==> src/rtl/apb_regfile_slave.sv <==
// APB3 completion slave backed by a parametrised register file with optional
// wait states, byte strobes, read-only status mapping and PSLVERR reporting.
module apb_regfile_slave #(
  parameter int                  DATA_W      = 32,
  parameter int                  ADDR_W      = 10,
  parameter int                  NUM_REGS    = 16,
  parameter int                  WAIT_CYCLES = 0,
  parameter logic [NUM_REGS-1:0] RO_MASK     = '0
) (
  input  logic                       clk,
  input  logic                       reset,
  input  logic                       psel_i,
  input  logic                       penable_i,
  input  logic [ADDR_W-1:0]          paddr_i,
  input  logic                       pwrite_i,
  input  logic [DATA_W-1:0]          pwdata_i,
  input  logic [DATA_W/8-1:0]        pstrb_i,
  output logic [DATA_W-1:0]          prdata_o,
  output logic                       pready_o,
  output logic                       pslverr_o,
  input  logic [NUM_REGS*DATA_W-1:0] status_i,
  output logic [NUM_REGS*DATA_W-1:0] regs_o
);

  localparam int NB    = DATA_W / 8;
  localparam int OFS   = $clog2(NB);
  localparam int IDX_W = ADDR_W - OFS;
  localparam int CNT_W = 4;

  typedef enum logic {
    S_IDLE = 1'b0,
    S_WAIT = 1'b1
  } state_t;

  state_t            r_state;
  state_t            w_state_nxt;
  logic [CNT_W-1:0]  r_cnt;
  logic [CNT_W-1:0]  w_cnt_nxt;

  logic [IDX_W-1:0]  w_idx;
  logic              w_misalign;
  logic              w_in_range;
  logic              w_ro;
  logic              w_err;
  logic              w_access;
  logic              w_cnt_hit;
  logic              w_pready;
  logic              w_wr_en;
  logic [DATA_W-1:0] w_rdata;
  logic [DATA_W-1:0] w_words [NUM_REGS];

  // Status words behind RW registers are intentionally ignored.
  logic              w_unused_status;
  assign w_unused_status = ^status_i;

  // ---------------------------------------------------------------------------
  // Address decode
  // ---------------------------------------------------------------------------
  assign w_idx = paddr_i[ADDR_W-1:OFS];

  generate
    if (OFS == 0) begin : g_no_ofs
      assign w_misalign = 1'b0;
    end else begin : g_ofs
      assign w_misalign = |paddr_i[OFS-1:0];
    end
  endgenerate

  // Exact-match decode: an index beyond NUM_REGS hits nothing, so it is never
  // aliased onto a real register.
  always_comb begin
    // NOTE: every output of a combinational block gets a default first so no
    // path leaves it unassigned and a latch cannot be inferred.
    w_in_range = 1'b0;
    w_ro       = 1'b0;
    w_rdata    = '0;
    for (int i = 0; i < NUM_REGS; i++) begin
      if (w_idx == IDX_W'(i)) begin
        w_in_range = 1'b1;
        w_ro       = RO_MASK[i];
        w_rdata    = w_words[i];
      end
    end
  end

  assign w_err     = w_misalign | ~w_in_range | (pwrite_i & w_ro);
  assign w_access  = psel_i & penable_i;
  assign w_cnt_hit = (r_cnt == CNT_W'(WAIT_CYCLES));

  // ---------------------------------------------------------------------------
  // Wait-state FSM
  // ---------------------------------------------------------------------------
  always_ff @(posedge clk) begin
    // NOTE: sequential state uses non-blocking assignments so every flop
    // samples pre-edge values regardless of block ordering.
    if (reset) begin
      r_state <= S_IDLE;
      r_cnt   <= '0;
    end else begin
      r_state <= w_state_nxt;
      r_cnt   <= w_cnt_nxt;
    end
  end

  always_comb begin
    w_state_nxt = r_state;
    w_cnt_nxt   = r_cnt;
    case (r_state)
      S_IDLE: begin
        if (w_access && (WAIT_CYCLES != 0)) begin
          w_state_nxt = S_WAIT;
          w_cnt_nxt   = CNT_W'(1);
        end
      end
      S_WAIT: begin
        // A dropped psel is a master abort: return without a response.
        if (!psel_i || w_cnt_hit) begin
          w_state_nxt = S_IDLE;
          w_cnt_nxt   = '0;
        end else begin
          w_cnt_nxt   = r_cnt + CNT_W'(1);
        end
      end
      default: begin
        w_state_nxt = S_IDLE;
        w_cnt_nxt   = '0;
      end
    endcase
  end

  always_comb begin
    w_pready = 1'b0;
    case (r_state)
      S_IDLE:  w_pready = w_access && (WAIT_CYCLES == 0);
      S_WAIT:  w_pready = w_access && w_cnt_hit;
      default: w_pready = 1'b0;
    endcase
    if (reset) begin
      w_pready = 1'b0;
    end
  end

  assign pready_o  = w_pready;
  assign pslverr_o = w_pready & w_err;
  assign prdata_o  = (w_pready && !w_misalign) ? w_rdata : '0;
  assign w_wr_en   = w_pready & pwrite_i & ~w_err;

  // ---------------------------------------------------------------------------
  // Register storage: RO slots are pure status taps, RW slots hold flops
  // ---------------------------------------------------------------------------
  generate
    for (genvar i = 0; i < NUM_REGS; i++) begin : g_reg
      if (RO_MASK[i]) begin : g_ro
        assign w_words[i] = status_i[i*DATA_W +: DATA_W];
      end else begin : g_rw
        logic [DATA_W-1:0] r_word;

        // NOTE: the register file is flop-based and must read 0 after reset,
        // so every word is explicitly cleared rather than left to a RAM.
        always_ff @(posedge clk) begin
          if (reset) begin
            r_word <= '0;
          end else if (w_wr_en && (w_idx == IDX_W'(i))) begin
            for (int b = 0; b < NB; b++) begin
              if (pstrb_i[b]) begin
                r_word[8*b +: 8] <= pwdata_i[8*b +: 8];
              end
            end
          end
        end

        assign w_words[i] = r_word;
      end

      assign regs_o[i*DATA_W +: DATA_W] = w_words[i];
    end
  endgenerate

endmodule

==> config.mk <==
export PLATFORM = asap7
export DESIGN_NAME = apb_regfile_slave
export DESIGN_NICKNAME = d
export VERILOG_FILES = /design/src/rtl/apb_regfile_slave.sv
export SDC_FILE = /design/constraint.sdc
export NUM_CORES = 1
export LEC_CHECK = 0
export ABC_CLOCK_PERIOD_IN_PS = 582
export BUFFER_PORTS_ARGS = -buffer_cell BUFx2_ASAP7_75t_R
export CORE_MARGIN = 1
export CORE_UTILIZATION = 30
export CORNER = TC
export DETAILED_ROUTE_END_ITERATION = 16
export HOLD_SLACK_MARGIN = 10.0
export PLACE_DENSITY = 0.55
export SLEW_MARGIN = 20
export SYNTH_ARGS = -nofsm -noshare
export SYNTH_HDL_FRONTEND = slang
export SYNTH_SLANG_ARGS = --single-unit
export TNS_END_PERCENT = 1
==> constraint.sdc <==
# times in ps, capacitances in fF
create_clock -name clk -period 582 [get_ports clk]
set_input_delay 116.4 -clock clk [delete_from_list [all_inputs] [get_ports clk]]
set_output_delay 116.4 -clock clk [all_outputs]
set_load 1 [all_outputs]
==> metrics.cfg, run 1 <==
[layout]
design_area_um2 = 440
drive_gt1_frac = 0.437
antennaDiodeCount = 0
syn_to_final_growth_pct = 15.2
final_nets = 4140

[global_routing]
grt_max_degree = 203
grt_pass1_wl_mm = 22.9
grt_pass1_vias = 28844
grt-ovfl-total = 0
track_usage = 0.139

[floorplan]
die_y_um = 37.7
die_area_um2 = 1420
io_pins = 1109
start_util = 0.303
die-width_um = 37.7
coreArea_um2 = 1260
rows = 131

[timing]
tns_ps = 0
maxSlewViolCount = 0
fmax_ghz = 1.74
slew_headroom = 0.133
skew_ps = 14.4
rsz0062_at_grt = false
setup_violations = 0
holdWs_ps = 30.5
min_period_ps = 574
final.period_utilization = 0.987
hold_viol = 0
worstMarginPinSlew_ps = 278

[critical_path]
worst_path_most_repeated_cell = BUFx2
crit_chain = BUFx2, OR4x1, BUFx10, OR3x1, BUFx6f, OA33x2, AND4x1, OA211x2, NOR2x1, BUFx2
crit_family = simple AND/OR/NAND/NOR gates
crit_buf_inv = 4
crit_slowest_cell = OA33x2
slowest_delay_ps = 50
cp_data_arrival_time_ps = 458
worstPathMaxFanout = 29
required_ps = 466
cp-end-kind = output port
startpoint_type = input pin
worstSetupPathType = in2out

[place]
dpl_cell_area_um2 = 426
io_buffers = 596
dp_hpwl_mm = 13.2
gp_congestion = 0.618

[detailed_routing]
drt_iter0_drc = 940
antenna_left = 0
drt_first_pass_iters = 4
wl_mm = 17.5
drc = 0
num_vias = 35589
drt-vias-per-instance = 9.06
wl_per_cell_um = 4.45

[hold_path]
hp-class = in2reg

[synth]
netlist_area_um2 = 382
synthArstFlopShare = 0
syn_avg_cell_area_um2 = 0.123
ys.flop_type = DFFHQNx1
yosysWarnings = 1
synth_cell_type_count = 44
synthCells = 3108
ys_seq_elements = 517
synth_nets = 3671
ys_seq_area_frac = 0.395

[power]
ir_drop_mv = 2.57
power.density_nw_per_um2 = 4570
power.leakage_nw = 484

[clocking]
clockRootBuffer = BUFx8
cts_setup_buffers = 0
numCtsBuffers = 31
cts-htree-levels = 1
cts_hold_buf = 0
cts.sinks = 517
clock_latency_ps = 111
cts.reportedPaths.clkPinSlew_ps = 17
cts_tree = done
cts_buffer_depth = 3

[run_status]
status = finished, final reports clean

[run]
drv_cap = 0

## area by class of cell
| cell class | instances | area [um2] |
|---|---|---|
| fillers | 6248 | 820 |
| multi-input cells | 1768 | 185 |
| clock buffers | 48 | 12.0 |
| repair buffers | 735 | 58.7 |
| inverters | 524 | 23.1 |
| clock inverters | 8 | 0.962 |
| well taps | 328 | 9.56 |
| flip-flops and latches | 517 | 151 |
## report_power, final
part / switching (mW) / leakage [nW] / internal, mW
clock: 0.414 / 19.3 / 0.434
sequential: 0.00000257 / 113 / 1.05
combinational: 0.0807 / 352 / 0.0310
## through the flow
step	power, mW	std cells	utilization	setup WS [ps]
after floorplan	1.16	3108	-	98.8
after global placement	1.20	3870	0.338	15.3
after detailed placement	1.20	3870	0.338	14.8
after CTS	2.00	3926	0.348	15.9
after global routing	2.03	3928	0.349	4.26
final	2.01	3928	0.349	7.76
## layer usage
metal,wire length (um),global-route usage,up-vias
M1,-,-,11847
M2,6700,0.330,19994
M3,7600,0.256,3255
M4,2620,0.0732,489
M5,542,0.0258,4
M6,0,0,0
M7,0,0,-
## logic make-up after synthesis
logic type / synth area share
AND/OR/NAND/NOR: 0.103
buffers and inverters: 0.121
AO/OA/AOI/OAI: 0.381
flip-flops: 0.395
XOR/XNOR: 0.000420
## state kept, by name, summed over array words and instances (netlist names)
register and count:
r_state 1, r_cnt 4, g.g_rw.r_word 512
## final timing paths
| path | startpoint | end | slack [ps] | cells past startpoint |
|---|---|---|---|---|
| setup / recovery | paddr_i[7] | prdata_o[7] | 8 | 10 |
| hold / removal | reset | r_cnt[1] | 31 | 2 |
| setup reg to reg | r_cnt[0] | g_reg[12].g_rw.r_word[23] | 106 | 7 |
| hold reg to reg | r_cnt[3] | r_cnt[3] | 64 | 1 |
## repair_timing
item | in CTS | in global routing
endpoints found under the setup margin | 0 | 1
resized for setup | 0 | 0
hold endpoints to repair | 0 | 0
## cell usage after synthesis, drive strengths merged, types with 12 or more instances
library cell / instances / area, um2
AO32: 13 / 1.52
OA211: 553 / 64.5
AND2: 80 / 7.06
AOI221: 12 / 2.45
AO21: 564 / 49.3
AO221: 30 / 4.37
OA22: 35 / 5.10
NOR2: 31 / 2.71
AND3: 24 / 2.10
BUF: 299 / 23.3
INV: 524 / 23.0
OA21: 31 / 3.16
OA222: 16 / 2.80
AOI21: 19 / 2.22
AND4: 15 / 1.53
OR3: 67 / 5.86
NAND2: 129 / 11.9
DFFHQN: 517 / 151
AOI22: 12 / 1.75
OR2: 34 / 2.97
OAI22: 15 / 2.19
OR4: 29 / 2.97
## cells in the final DEF (no fill, tap or decap), drive strengths merged, types with 8 or more instances in the layout
cell type | Yosys | routed
OA33 | 10 | 10
BUF | 299 | 783
DFFHQN | 517 | 517
NAND2 | 129 | 129
OR3 | 67 | 67
OR4 | 29 | 29
INV | 524 | 531
AND4 | 15 | 15
OA22 | 35 | 35
AO21 | 564 | 564
AOI211 | 8 | 8
AO22 | 11 | 11
NOR2 | 31 | 31
OA222 | 16 | 16
AND3 | 24 | 24
AND2 | 80 | 80
OA211 | 553 | 553
OAI22 | 15 | 15
OR2 | 34 | 34
AOI21 | 19 | 19
AOI221 | 12 | 12
AOI22 | 12 | 12
OAI21 | 8 | 8
AO32 | 13 | 13
OA21 | 31 | 31
AO221 | 30 | 30
## worst register-to-register path, delay by kind of cell (launching register included)
family	cells	stage delay, ps
and+or+nand+nor	4	261
AOI/OAI and AO/OA	2	90
DFF	1	70
buffers and inverters	1	42
No activity file was read; power rests on OpenSTA's default activity.
==> inputs of run 2 (changes only) <==
Settings changed: BUFFER_PORTS_ARGS -buffer_cell BUFx2_ASAP7_75t_R to -buffer_cell BUFx4_ASAP7_75t_R, MAX_ROUTING_LAYER set to M5, PLACE_DENSITY 0.55 to 0.59.
==> run 2 against run 1 <==
Global-route usage is 4.2 points higher. Critical endpoint is now prdata_o[2]. Clock skew is 3.5 ps higher. Fmax down 0.73%. Via count grew 0.56%. Wire length fell by 0.14%. First-iteration DRC count up 12%. Largest power group unchanged. Clock-buffer cell count down 5. Power rose by 2.9%. Critical path depth unchanged. Clock power is 6.6% higher. Sequential cell count did not move.
==> metrics.cfg, run 2 (synthesis gave the netlist of run 1 again) <==
[floorplan]
coreArea_um2 = 1260
start_util = 0.303
rows = 131
die_area_um2 = 1420
die-width_um = 37.7
io_pins = 1109
die_y_um = 37.7

[place]
dpl_cell_area_um2 = 448
pre_cts_ws_ps = -19.5
io_buffers = 596
dp.cells = 3903
gp_congestion = 0.710
dp_hpwl_mm = 13.4

[critical_path]
crit_family = simple AND/OR/NAND/NOR gates
cp-endpoint = prdata_o[2]
crit_start = paddr_i[8]
crit_chain = BUFx4, OR4x2, BUFx3, OR2x2, BUFx6f, OR3x1, AO21x1, AND4x1, AOI221x1, BUFx4
crit_buf_inv = 4
reg2reg_setup_slack_ps = 98
cp_num_cells = 10
worstPathMaxFanout = 17
r2r_end = g_reg[12].g_rw.r_word[3]
crit_slowest_cell = OR4x2
r2r-start = r_cnt[0]
required_ps = 466
worst_path_most_repeated_cell = BUFx4
cp-end-kind = output port
worstSetupPathType = in2out
slowest_delay_ps = 64
startpoint_type = input pin
cp_data_arrival_time_ps = 462
reg2regPathDepth = 7

[clocking]
cts_buffer_depth = 3
clock_latency_ps = 114
numCtsBuffers = 31
cts-htree-levels = 1
cts_hold_buf = 0
cts.sinks = 517
cts.reportedPaths.clkPinSlew_ps = 18
clockRootBuffer = BUFx8
cts_tree = done

[detailed_routing]
drc = 0
drt-vias-per-instance = 9.03
wl_mm = 17.4
drt_iter0_drc = 1054
antenna_left = 0
dr_wl_m4_mm = 2.66
num_vias = 35790
drt_first_pass_iters = 7
wl_m3_mm = 7.47
wl_m2_mm = 6.63
wl_per_cell_um = 4.40
highest_layer = M5

[timing]
tns_ps = 0
holdWs_ps = 26.6
skew_ps = 17.9
maxSlewViolCount = 0
min_period_ps = 578
hold_viol = 0
rsz0062_at_grt = false
slew_headroom = 0.158
setup_violations = 0
final.period_utilization = 0.994
fmax_ghz = 1.73
worstMarginPinSlew_ps = 270
fin_ws_ps = 3.52

[global_routing]
grt-ovfl-total = 0
grt_pass1_vias = 29238
grt_max_degree = 203
track_usage = 0.182
grt_pass1_wl_mm = 23.0

[power]
internal_power_mw = 1.55
p_switching_mw = 0.518
pwr-share-seq = 0.507
power.leakage_nw = 552
power.density_nw_per_um2 = 4460
clkPwrFrac = 0.437
comb_power_share = 0.056
ir_drop_mv = 2.30
total_power_mw = 2.07
p_sw_frac = 0.250

[layout]
regMostFlops = g.g_rw.r_word
drive_gt1_frac = 0.443
reg_top3 = g.g_rw.r_word x512, r_cnt x4, r_state x1
final_common_cell = BUFx4
final_core_util = 0.368
largest_reg_flops = 512
stdcell_count = 3962
final_nets = 4172
design_area_um2 = 463
syn_to_final_growth_pct = 21.3
final_cell_mix = 596 x BUFx4, 564 x AO21x1, 553 x OA211x2
antennaDiodeCount = 0

[run_status]
status = finished, final reports clean

[run]
drv_cap = 0

[hold_path]
hp-class = in2reg

==> run 2: changes by cell type in the layout (fill, tap and decap cells not counted), sizes merged <==
| cell | delta |
|---|---|
| INV | +3 |
| BUF | +27 |
| CKINVDC | +4 |
==> run 2: metal layers <==
metal / GRT usage / vias to the layer above
M7: - / -
M6: - / 0
M5: 0.0324 / 0
M4: 0.0724 / 555
M3: 0.253 / 3431
M2: 0.330 / 19891
M1: - / 11913
==> run 2: timing repair <==
item / CTS / global route
setup endpoints to repair: 24 / 6
setup buffers: 0 / 0
pin swaps: 0 / 2
hold endpoints to repair: 0 / 0
gates resized for setup: 2 / 3
==> run 2: power groups by stage <==
stage / clock network, mW / registers [mW] / logic [mW]
after floorplan: 0 / 1.09 / 0.0718
after global placement: 0 / 1.09 / 0.112
after detailed placement: 0 / 1.09 / 0.112
after CTS: 0.899 / 1.05 / 0.112
after global routing: 0.927 / 1.05 / 0.118
final: 0.904 / 1.05 / 0.116
==> run 2: worst min-delay path by stage <==
stage / cells past startpoint / slack (ps) / startpoint / to
after floorplan: 1 / 60 / r_cnt[3] / r_cnt[3]
after global placement: 1 / 63 / r_cnt[3] / r_cnt[3]
after detailed placement: 1 / 63 / r_cnt[3] / r_cnt[3]
after CTS: 2 / 18 / reset / r_cnt[0]
after global routing: 2 / 21 / reset / r_cnt[0]
final: 2 / 27 / reset / r_cnt[0]
==> run 2: area by class of cell <==
cell class / instances / area [um2]
fill: 6095 / 797
multi-input combinational: 1768 / 185
sequential: 517 / 151
timing repair buffer: 767 / 79.7
inverter: 524 / 23.1
clock buffer: 43 / 12.3
tap: 328 / 9.56
clock inverter: 15 / 2.78
==> run 2: worst reg2reg max path: stages, from the launching register on <==
cell and delay (ps):
DFFHQNx1 70, AND4x1 40, OA211x2 41, BUFx3 45
AND3x1 65, AND2x2 75, NAND2x1 80, OA211x2 51
==> inputs of run 3 (changes only) <==
Settings changed: ABC_CLOCK_PERIOD_IN_PS 582 to 550, CAP_MARGIN set to 40.
Clock period 582 ps to 550 ps, I/O delays scaled along.
==> run 3 against run 2 <==
The flow now finishes with violations (negative setup slack). Worst hold slack got worse by 1.7 ps. Combinational power rose by 11%. First-iteration DRC count grew 7.9%. Via count up 0.52%. Critical path depth rose by 1. Die area is the same. Global-route usage about the same. Wire length increased by 0.46%. Power is 5.2% higher. Clock power grew 3.7%. Utilization is 0.42 points higher.
==> metrics.cfg, run 3 (synthesis gave the netlist of run 1 again) <==
[floorplan]
die-width_um = 37.7
start_util = 0.303
die_y_um = 37.7
rows = 131
die_area_um2 = 1420
coreArea_um2 = 1260
io_pins = 1109

[detailed_routing]
wl_per_cell_um = 4.37
wl_mm = 17.5
drt-vias-per-instance = 8.97
drt_first_pass_iters = 6
drt_iter0_drc = 1137
drc = 0
antenna_left = 0
num_vias = 35975

[layout]
final_cell_mix = 587 x BUFx4, 564 x AO21x1, 553 x OA211x2
antennaDiodeCount = 0
regMostFlops = g.g_rw.r_word
final_core_util = 0.372
largest_reg_flops = 512
final_common_cell = BUFx4
fill_cells = 6120
final_nets = 4223
reg_top3 = g.g_rw.r_word x512, r_cnt x4, r_state x1
design_area_um2 = 469
drive_gt1_frac = 0.453
syn_to_final_growth_pct = 22.7
stdcell_count = 4011

[run_status]
status = finished, violations left
violations = negative setup slack

[critical_path]
required_ps = 440
r2r-start = r_cnt[0]
worstPathMaxFanout = 5
cp_data_arrival_time_ps = 444
worst_path_most_repeated_cell = BUFx6f
startpoint_type = input pin
slowest_delay_ps = 57
r2r_end = g_reg[14].g_rw.r_word[3]
cp-end-kind = output port
reg2regPathDepth = 8
worstSetupPathType = in2out
reg2reg_setup_slack_ps = 78
crit_chain = BUFx12f, OR4x2, BUFx6f, BUFx6f, OR3x2, BUFx3, OA22x2, AND5x2, AO32x1, AOI21x1, BUFx4f
crit_slowest_cell = OR4x2

[clocking]
cts_tree = done
numCtsBuffers = 30
cts-htree-levels = 1
clock_latency_ps = 108
clockRootBuffer = BUFx8
cts.reportedPaths.clkPinSlew_ps = 17
cts_hold_buf = 0
cts.sinks = 517
cts_buffer_depth = 3

[hold_path]
min_to = r_cnt[1]
hp-class = in2reg
hold_start = reset
hold_depth = 2

[timing]
rsz0062_at_grt = true
fin_ws_ps = -3.84
tns_ps = -4.14
min_period_ps = 554
holdWs_ps = 24.8
fmax_ghz = 1.81
setup_violations = 3
final.period_utilization = 1.01
maxSlewViolCount = 0
slew_headroom = 0.270
skew_ps = 13.6
worstMarginPinSlew_ps = 234
hold_viol = 0

[power]
total_power_mw = 2.18
power.density_nw_per_um2 = 4640
ir_drop_mv = 2.60
power.leakage_nw = 564

[global_routing]
track_usage = 0.181
grt_max_degree = 165
grt_pass1_vias = 29388
grt_pass1_wl_mm = 23.0
grt-ovfl-total = 0

[place]
io_buffers = 596
pre_cts_ws_ps = -23.7
dpl_cell_area_um2 = 452
dp.cells = 3949
gp_congestion = 0.710
dp_hpwl_mm = 13.6

[run]
drv_cap = 0

[run 3: changes by cell type in the layout (fill, tap and decap cells not counted), moves of 4 or more]
cell    before  now
BUFx2        1    5
BUFx3      112  156
BUFx6f      55   62
BUFx4f       3    9
BUFx4      596  587
[run 3: worst max-delay path, delay by kind of cell]
family,cells,cell delay (ps)
AND/OR/NAND/NOR,3,136
buffers and inverters,5,110
AO/OA/AOI/OAI,3,79
[run 3: report_power, final]
part	switching (mW)	leakage, nW	internal (mW)	total [mW]
Sequential	0.00000276	113	1.11	1.11
Combinational	0.0866	430	0.0417	0.129
Clock	0.434	21.0	0.502	0.937
Total	0.521	564	1.65	2.18
[run 3: worst max-delay path by stage]
stage                     from           end  slack, ps  depth (start not counted)
finish              paddr_i[8]  prdata_o[25]         -4                         11
global route        paddr_i[8]  prdata_o[25]         -5                         11
CTS                 paddr_i[7]  prdata_o[25]         -8                         11
detailed placement  paddr_i[7]  prdata_o[25]        -24                         11
global placement    paddr_i[7]  prdata_o[25]        -26                         11
floorplan           paddr_i[4]   prdata_o[1]         80                          8
[run 3: final cells by class]
type / instances / area (um2) / area share
flip-flops and latches: 517 / 151 / 0.322
clock inverters: 8 / 1.14 / 0.00243
multi-input cells: 1768 / 186 / 0.396
inverters: 524 / 23.1 / 0.0493
repair buffers: 819 / 85.5 / 0.182
well taps: 328 / 9.56 / 0.0204
clock buffers: 47 / 12.9 / 0.0275
[run 3: per-layer routing]
layer  wire length, um  GRT usage  up-vias
M7                   0          -        -
M6                   0          -        0
M5                 618     0.0292        0
M4                2630     0.0710      526
M3                7650      0.257     3437
M2                6630      0.328    19999
M1                   -          -    12013
[run 3: timing repair]
item / CTS / global route
endpoints found under the hold margin: 0 / 0
pin swaps: 4 / 12
gates cloned: 0 / 2
setup buffers: 1 / 2
gates resized for setup: 9 / 35
endpoints found under the setup margin: 19 / 30
